$ cat config.mk
export PLATFORM = asap7
export DESIGN_NAME = vegeta_output_collector
export DESIGN_NICKNAME = d
export VERILOG_FILES = /design/src/rtl/vegeta_pkg.sv /design/src/rtl/vegeta_skew_delay.sv /design/src/rtl/vegeta_output_collector.sv
export SDC_FILE = /design/constraint.sdc
export NUM_CORES = 1
export LEC_CHECK = 0
export BUFFER_PORTS_ARGS = -buffer_cell BUFx4_ASAP7_75t_R
export CAP_MARGIN = 0
export CORE_AREA = 2.5 2.5 23.6 23.8
export CORNER = TC
export DETAILED_ROUTE_END_ITERATION = 10
export DIE_AREA = 0 0 26.1 26.3
export GPL_ROUTABILITY_DRIVEN = 0
export PLACE_DENSITY_LB_ADDON = 0.1
export SLEW_MARGIN = 30
export SYNTH_ARGS = -nofsm -noshare
export SYNTH_HDL_FRONTEND = slang
export SYNTH_SLANG_ARGS = --single-unit
export TNS_END_PERCENT = 10
$ cat constraint.sdc
# times in ps, capacitances in fF
create_clock -name clk -period 1020 [get_ports clk]
set_clock_uncertainty 20 [all_clocks]
set_input_delay 102 -clock clk [delete_from_list [all_inputs] [get_ports clk]]
set_output_delay 102 -clock clk [all_outputs]
set_load 3 [all_outputs]
$ cat src/rtl/vegeta_pkg.sv
// Shared definitions for the VEGETA output collection path: collector
// state encoding and a clog2 helper that never returns zero width.
package vegeta_pkg;

  typedef enum logic [1:0] {
    ST_IDLE  = 2'd0,
    ST_DRAIN = 2'd1,
    ST_DONE  = 2'd2
  } coll_state_e;

  // Width helper: a one-entry space still needs a 1-bit index.
  function automatic int vegeta_clog2(input int num);
    if (num <= 1) return 1;
    return $clog2(num);
  endfunction

endpackage

$ cat src/rtl/vegeta_skew_delay.sv
// DEPTH-stage shift register carrying a valid bit alongside its data word.
// DEPTH==0 collapses to a wire so the last array column needs no special case.
module vegeta_skew_delay #(
  parameter int DEPTH = 1,
  parameter int W     = 32
) (
  input  logic         clk,
  input  logic         rst_n,
  input  logic         in_vld,
  input  logic [W-1:0] in_data,
  output logic         out_vld,
  output logic [W-1:0] out_data
);

  if (DEPTH == 0) begin : g_pass
    assign out_vld  = in_vld;
    assign out_data = in_data;
  end else begin : g_reg
    logic [DEPTH-1:0] vld_q, vld_d;
    logic [W-1:0]     data_q [DEPTH];
    logic [W-1:0]     data_d [DEPTH];

    // Next-state of the shift chain: stage 0 takes the input, others shift.
    always_comb begin
      vld_d[0]  = in_vld;
      data_d[0] = in_data;
      for (int i = 1; i < DEPTH; i++) begin
        vld_d[i]  = vld_q[i-1];
        data_d[i] = data_q[i-1];
      end
    end

    // Shift registers, cleared so a reset never leaves a stale element behind.
    always_ff @(posedge clk or negedge rst_n) begin
      if (!rst_n) begin
        vld_q <= '0;
        for (int i = 0; i < DEPTH; i++) data_q[i] <= '0;
      end else begin
        vld_q <= vld_d;
        for (int i = 0; i < DEPTH; i++) data_q[i] <= data_d[i];
      end
    end

    assign out_vld  = vld_q[DEPTH-1];
    assign out_data = data_q[DEPTH-1];
  end

endmodule

$ cat src/rtl/vegeta_output_collector.sv
// Drains the skewed column outputs of the systolic array after a compute
// pass, realigns them into rows and writes each row to the output L2 buffer.
// output_L2_loaded tells the top-level controller the pass is finished.
module vegeta_output_collector
  import vegeta_pkg::*;
#(
  parameter int N              = 4,
  parameter int M_SCALED       = 4,
  parameter int DATA_W         = 32,
  parameter int TIMEOUT_CYCLES = 2 * (N + M_SCALED) + 8
) (
  input  logic                              clk,
  input  logic                              rst_n,
  input  logic                              output_valid,
  input  logic [N-1:0]                      array_out_valid,
  input  logic [N*DATA_W-1:0]               array_out_data,
  output logic                              l2_wr_en,
  output logic [vegeta_clog2(M_SCALED)-1:0] l2_wr_addr,
  output logic [N*DATA_W-1:0]               l2_wr_data,
  output logic                              output_L2_loaded,
  output logic                              busy,
  output logic                              err_protocol,
  output logic                              err_timeout
);

  localparam int AW = vegeta_clog2(M_SCALED);
  localparam int CW = vegeta_clog2(M_SCALED + 1);
  localparam int WW = vegeta_clog2(TIMEOUT_CYCLES + 1);

  logic [1:0]          rst_sync_q, rst_sync_d;
  logic                rst_ni;
  coll_state_e         state_q, state_d;
  logic [CW-1:0]       row_cnt_q, row_cnt_d;
  logic [WW-1:0]       wd_cnt_q, wd_cnt_d;
  logic                wr_en_q, wr_en_d;
  logic [AW-1:0]       wr_addr_q, wr_addr_d;
  logic [N*DATA_W-1:0] wr_data_q, wr_data_d;
  logic                loaded_q, loaded_d;
  logic                busy_q, busy_d;
  logic                err_p_q, err_p_d;
  logic                err_t_q, err_t_d;

  logic [N-1:0]        in_vld;
  logic [N-1:0]        dly_vld;
  logic [N*DATA_W-1:0] dly_data;
  logic                row_aligned;
  logic                row_partial;

  // Reset synchronizer: assertion is immediate, release lands on a clock edge.
  always_comb rst_sync_d = {rst_sync_q[0], 1'b1};

  // Reset synchronizer flops.
  always_ff @(posedge clk or negedge rst_n) begin
    if (!rst_n) rst_sync_q <= 2'b00;
    else        rst_sync_q <= rst_sync_d;
  end

  assign rst_ni = rst_sync_q[1];

  // Only traffic that arrives during a drain enters the deskew lines.
  assign in_vld = (state_q == ST_DRAIN) ? array_out_valid : '0;

  // Column c arrives c cycles late, so it is delayed N-1-c cycles to line up.
  for (genvar c = 0; c < N; c++) begin : g_col
    vegeta_skew_delay #(
      .DEPTH(N - 1 - c),
      .W    (DATA_W)
    ) u_dly (
      .clk     (clk),
      .rst_n   (rst_ni),
      .in_vld  (in_vld[c]),
      .in_data (array_out_data[c*DATA_W +: DATA_W]),
      .out_vld (dly_vld[c]),
      .out_data(dly_data[c*DATA_W +: DATA_W])
    );
  end

  assign row_aligned = &dly_vld;
  assign row_partial = (|dly_vld) && !row_aligned;

  // Collector FSM next-state: row writes, watchdog and protocol checks.
  always_comb begin
    state_d   = state_q;
    row_cnt_d = row_cnt_q;
    wd_cnt_d  = wd_cnt_q;
    wr_en_d   = 1'b0;
    wr_addr_d = wr_addr_q;
    wr_data_d = wr_data_q;
    loaded_d  = loaded_q;
    err_p_d   = err_p_q;
    err_t_d   = err_t_q;
    unique case (state_q)
      ST_IDLE: begin
        if (output_valid) begin
          state_d   = ST_DRAIN;
          row_cnt_d = '0;
          wd_cnt_d  = '0;
        end
      end
      ST_DRAIN: begin
        if (output_valid) err_p_d = 1'b1;
        if (row_cnt_q == CW'(M_SCALED)) begin
          state_d  = ST_DONE;
          loaded_d = 1'b1;
        end else if (wd_cnt_q == WW'(TIMEOUT_CYCLES)) begin
          // Abort still reports completion so the controller cannot hang.
          state_d  = ST_DONE;
          loaded_d = 1'b1;
          err_t_d  = 1'b1;
        end else begin
          wd_cnt_d = wd_cnt_q + WW'(1);
          if (row_aligned) begin
            wr_en_d   = 1'b1;
            wr_addr_d = row_cnt_q[AW-1:0];
            wr_data_d = dly_data;
            row_cnt_d = row_cnt_q + CW'(1);
            wd_cnt_d  = '0;
          end else if (row_partial) begin
            err_p_d = 1'b1;
          end
        end
      end
      ST_DONE: begin
        if (output_valid) begin
          state_d   = ST_DRAIN;
          loaded_d  = 1'b0;
          row_cnt_d = '0;
          wd_cnt_d  = '0;
        end
      end
      default: state_d = ST_IDLE;
    endcase
    if ((state_q != ST_DRAIN) && (|array_out_valid)) err_p_d = 1'b1;
    busy_d = (state_d == ST_DRAIN);
  end

  // Collector FSM state and registered outputs.
  always_ff @(posedge clk or negedge rst_ni) begin
    if (!rst_ni) begin
      state_q   <= ST_IDLE;
      row_cnt_q <= '0;
      wd_cnt_q  <= '0;
      wr_en_q   <= 1'b0;
      wr_addr_q <= '0;
      wr_data_q <= '0;
      loaded_q  <= 1'b0;
      busy_q    <= 1'b0;
      err_p_q   <= 1'b0;
      err_t_q   <= 1'b0;
    end else begin
      state_q   <= state_d;
      row_cnt_q <= row_cnt_d;
      wd_cnt_q  <= wd_cnt_d;
      wr_en_q   <= wr_en_d;
      wr_addr_q <= wr_addr_d;
      wr_data_q <= wr_data_d;
      loaded_q  <= loaded_d;
      busy_q    <= busy_d;
      err_p_q   <= err_p_d;
      err_t_q   <= err_t_d;
    end
  end

  assign l2_wr_en         = wr_en_q;
  assign l2_wr_addr       = wr_addr_q;
  assign l2_wr_data       = wr_data_q;
  assign output_L2_loaded = loaded_q;
  assign busy             = busy_q;
  assign err_protocol     = err_p_q;
  assign err_timeout      = err_t_q;

endmodule
==> flow_metrics.py <==
metrics = {
    "outcome": {
        "status": "completed",
    },
    "timing": {
        "holdWs_ps": 11.0,
        "tns_ps": 0,
        "hold_violations": 0,
        "min_period_ps": 544,
        "setup_viol": 0,
        "worst_slew_pin_slew_ps": 232,
        "rsz0062_at_grt": "false",
        "fin_crit_sh_pct": 53.3,
        "relSlewSlack_pct": 27.4,
        "fmax_mhz": 1840,
        "drv_slew": 0,
    },
    "yosys": {
        "synthArstFlopShare_pct": 100,
        "postSynthAreaPerCell_um2": 0.186,
        "synth_ff_type": "DFFASRHQNx1",
        "ys_warn_count": 1,
        "netlist_area_um2": 176,
        "synth_top_cell_by_area": "DFFASRHQNx1",
        "yosysMostFrequentCell": "DFFASRHQNx1",
        "yosys_register_bits": 344,
        "synth_seq_area_share_pct": 74.3,
        "syn-instance-count": 944,
        "synth_top_area_share_pct": 74.3,
        "synth.area.top_cells": "DFFASRHQNx1 (74%), INVx1 (6.2%), OA21x2 (6.1%)",
        "ys_types": 28,
        "synth_common_cells": "DFFASRHQNx1 (344), INVx1 (248), OA21x2 (105), NAND2x1 (99), AO21x1 (42)",
    },
    "hold_path": {
        "hp-class": "in2reg",
    },
    "die": {
        "die-width_um": 26.1,
        "die-area_um2": 686,
        "initial_utilization_pct": 39.6,
        "core_area_um2": 444,
        "row_count": 78,
        "pin_count": 270,
        "die_y_um": 26.3,
    },
    "critical_path": {
        "start_kind": "flop",
        "cp.arrival_ps": 601,
        "cp-end-kind": "flop",
        "crit_type": "reg2reg",
        "critPathLaunch": "wd_cnt_q[0]",
        "cp.required_ps": 1078,
        "reg2regPathDepth": 9,
        "crit_end": "l2_wr_data[64]",
        "r2r-start": "wd_cnt_q[0]",
        "critPathMaxFanout": 49,
        "reg2reg_to": "l2_wr_data[64]",
        "rrSetupSlack_ps": 476,
    },
    "clock_tree": {
        "numCtsBuffers": 42,
        "cts_num_sinks": 344,
        "cts_resized": 0,
        "cts_hold_buffers": 129,
        "cts_setup_buffers": 0,
        "cts_root_buf": "BUFx4",
        "path_clk_slew_ps": 14,
        "htreeDepth": 2,
        "clk_latency_ps": 99,
        "cts_max_path_buffers": 3,
        "cts_tree": "done",
    },
    "pwr": {
        "pwr_density_cell_nw_per_um2": 5140,
        "peakVddDrop_v": 0.00248,
        "leakage_nw": 169,
    },
    "finish": {
        "num_antenna_cells": 0,
        "nets": 1909,
        "utilization_pct": 55.6,
        "final_cells": 1958,
        "syn_to_final_growth_pct": 40.6,
        "drive_gt1_share_pct": 38.6,
    },
    "route": {
        "wl_m2_um": 1150,
        "route.detailed.drc": 0,
        "vias": 10800,
        "routedWlPerCell_um": 1.85,
        "dr_wl_m3_um": 1680,
        "drt_first_pass_iters": 4,
        "wl_m4_um": 429,
        "ant_nets": 0,
        "drt-total-wl_um": 3630,
        "viasPerCell": 5.49,
        "drt_iter0_drc": 360,
    },
    "grt": {
        "grt_max_degree": 155,
        "grt_pass1_wl_um": 5510,
        "track_usage_pct": 6.31,
        "grt_remaining_overflow": 0,
        "grt_pass1_vias": 10100,
    },
    "placement": {
        "dp_hpwl_um": 2530,
        "dp_cells": 1687,
        "port_buffers": 269,
    },
    "job": {
        "maxCapViolCount": 0,
    },
}
[registers in the layout, indices dropped and copies added, names as in the netlist, 2 cells and up]
register	flops
l2_wr_addr	2
g_col.u_dly.g_reg.vld_q	5
l2_wr_data	128
wd_cnt_q	5
state_q	2
rst_sync_q	2
g_col.u_dly.g_reg.data_d	96
row_cnt_q	3
g_col.u_dly.out_data	96
[worst max-delay path, cell delays in order, from the launching register on]
cell and delay [ps]:
DFFASRHQNx1 73, INVx2 17, OR5x1 61, AND2x4 33, NAND2x2 64, INVx6 49
BUFx24 48, BUFx24 50, NAND2x1 25, OA21x2 25
[power by group]
part	switching (mW)	total (mW)	internal [mW]
logic	0.212	0.435	0.223
clock network	0.135	0.335	0.200
registers	0.0327	0.498	0.465
[how the worst min path moves through the flow]
stage	startpoint	to	slack (ps)	cells past startpoint
after floorplan	g_col[0].u_dly.g_reg.data_d[32]	g_col[0].u_dly.g_reg.data_d[0]	27	1
after detailed placement	g_col[0].u_dly.g_reg.data_d[11]	g_col[0].u_dly.out_data[11]	27	1
after global placement	g_col[1].u_dly.g_reg.data_d[1]	g_col[1].u_dly.out_data[1]	27	1
after global routing	array_out_data[26]	g_col[0].u_dly.g_reg.data_d[58]	-0.3	2
after CTS	array_out_data[83]	g_col[2].u_dly.out_data[19]	0.005	2
final	array_out_data[27]	g_col[0].u_dly.g_reg.data_d[59]	11	2
[logic make-up after synthesis]
family	after synthesis	synth area share, %
compound gates	154	8.66
xor+xnor	1	0.0914
buf+inv	280	8.58
flops	344	74.3
other cells	1	0.0249
simple gates	164	8.35
[layout by cell type, fill, tap and decap left out, drive strengths merged]
master	n
OR3	6
AND5	2
OA211	2
OAI21	1
OR5	1
XNOR2	1
INV	251
AOI21	2
OR4	2
AND3	8
AO21	42
NOR2	5
BUF	543
NAND2	100
OR2	2
AND2	37
AO32	2
DFFASRHQN	344
NOR3	1
TIEHI	345
OA21	105
[final cells by class]
| class | count | area [um2] |
|---|---|---|
| Clock buffer | 72 | 10.9 |
| Tap cell | 156 | 4.55 |
| Fill cell | 2254 | 197 |
| Sequential cell | 344 | 130 |
| Timing Repair Buffer | 471 | 44.6 |
| Inverter | 251 | 11.2 |
| Tie cell | 345 | 15.1 |
| Multi-Input combinational cell | 319 | 30.0 |
[layer usage]
layer / track usage [%] / part of all wire, %
M2: 12.0 / 32
M3: 11.7 / 46
M4: 3.57 / 12
M6: 0 / 0
M5: 4.17 / 10
M7: 0 / 0
[per-stage QoR]
step | worst slack, ps | instance area [um2] | power [mW]
2_1_floorplan | 470 | 191 | 0.751
3_3_place_gp | 474 | 219 | 0.931
3_5_place_dp | 469 | 219 | 0.933
4_1_cts | 464 | 239 | 1.28
5_1_grt | 462 | 247 | 1.32
6_report | 476 | 247 | 1.27
Power figures use the tool's default switching activity.
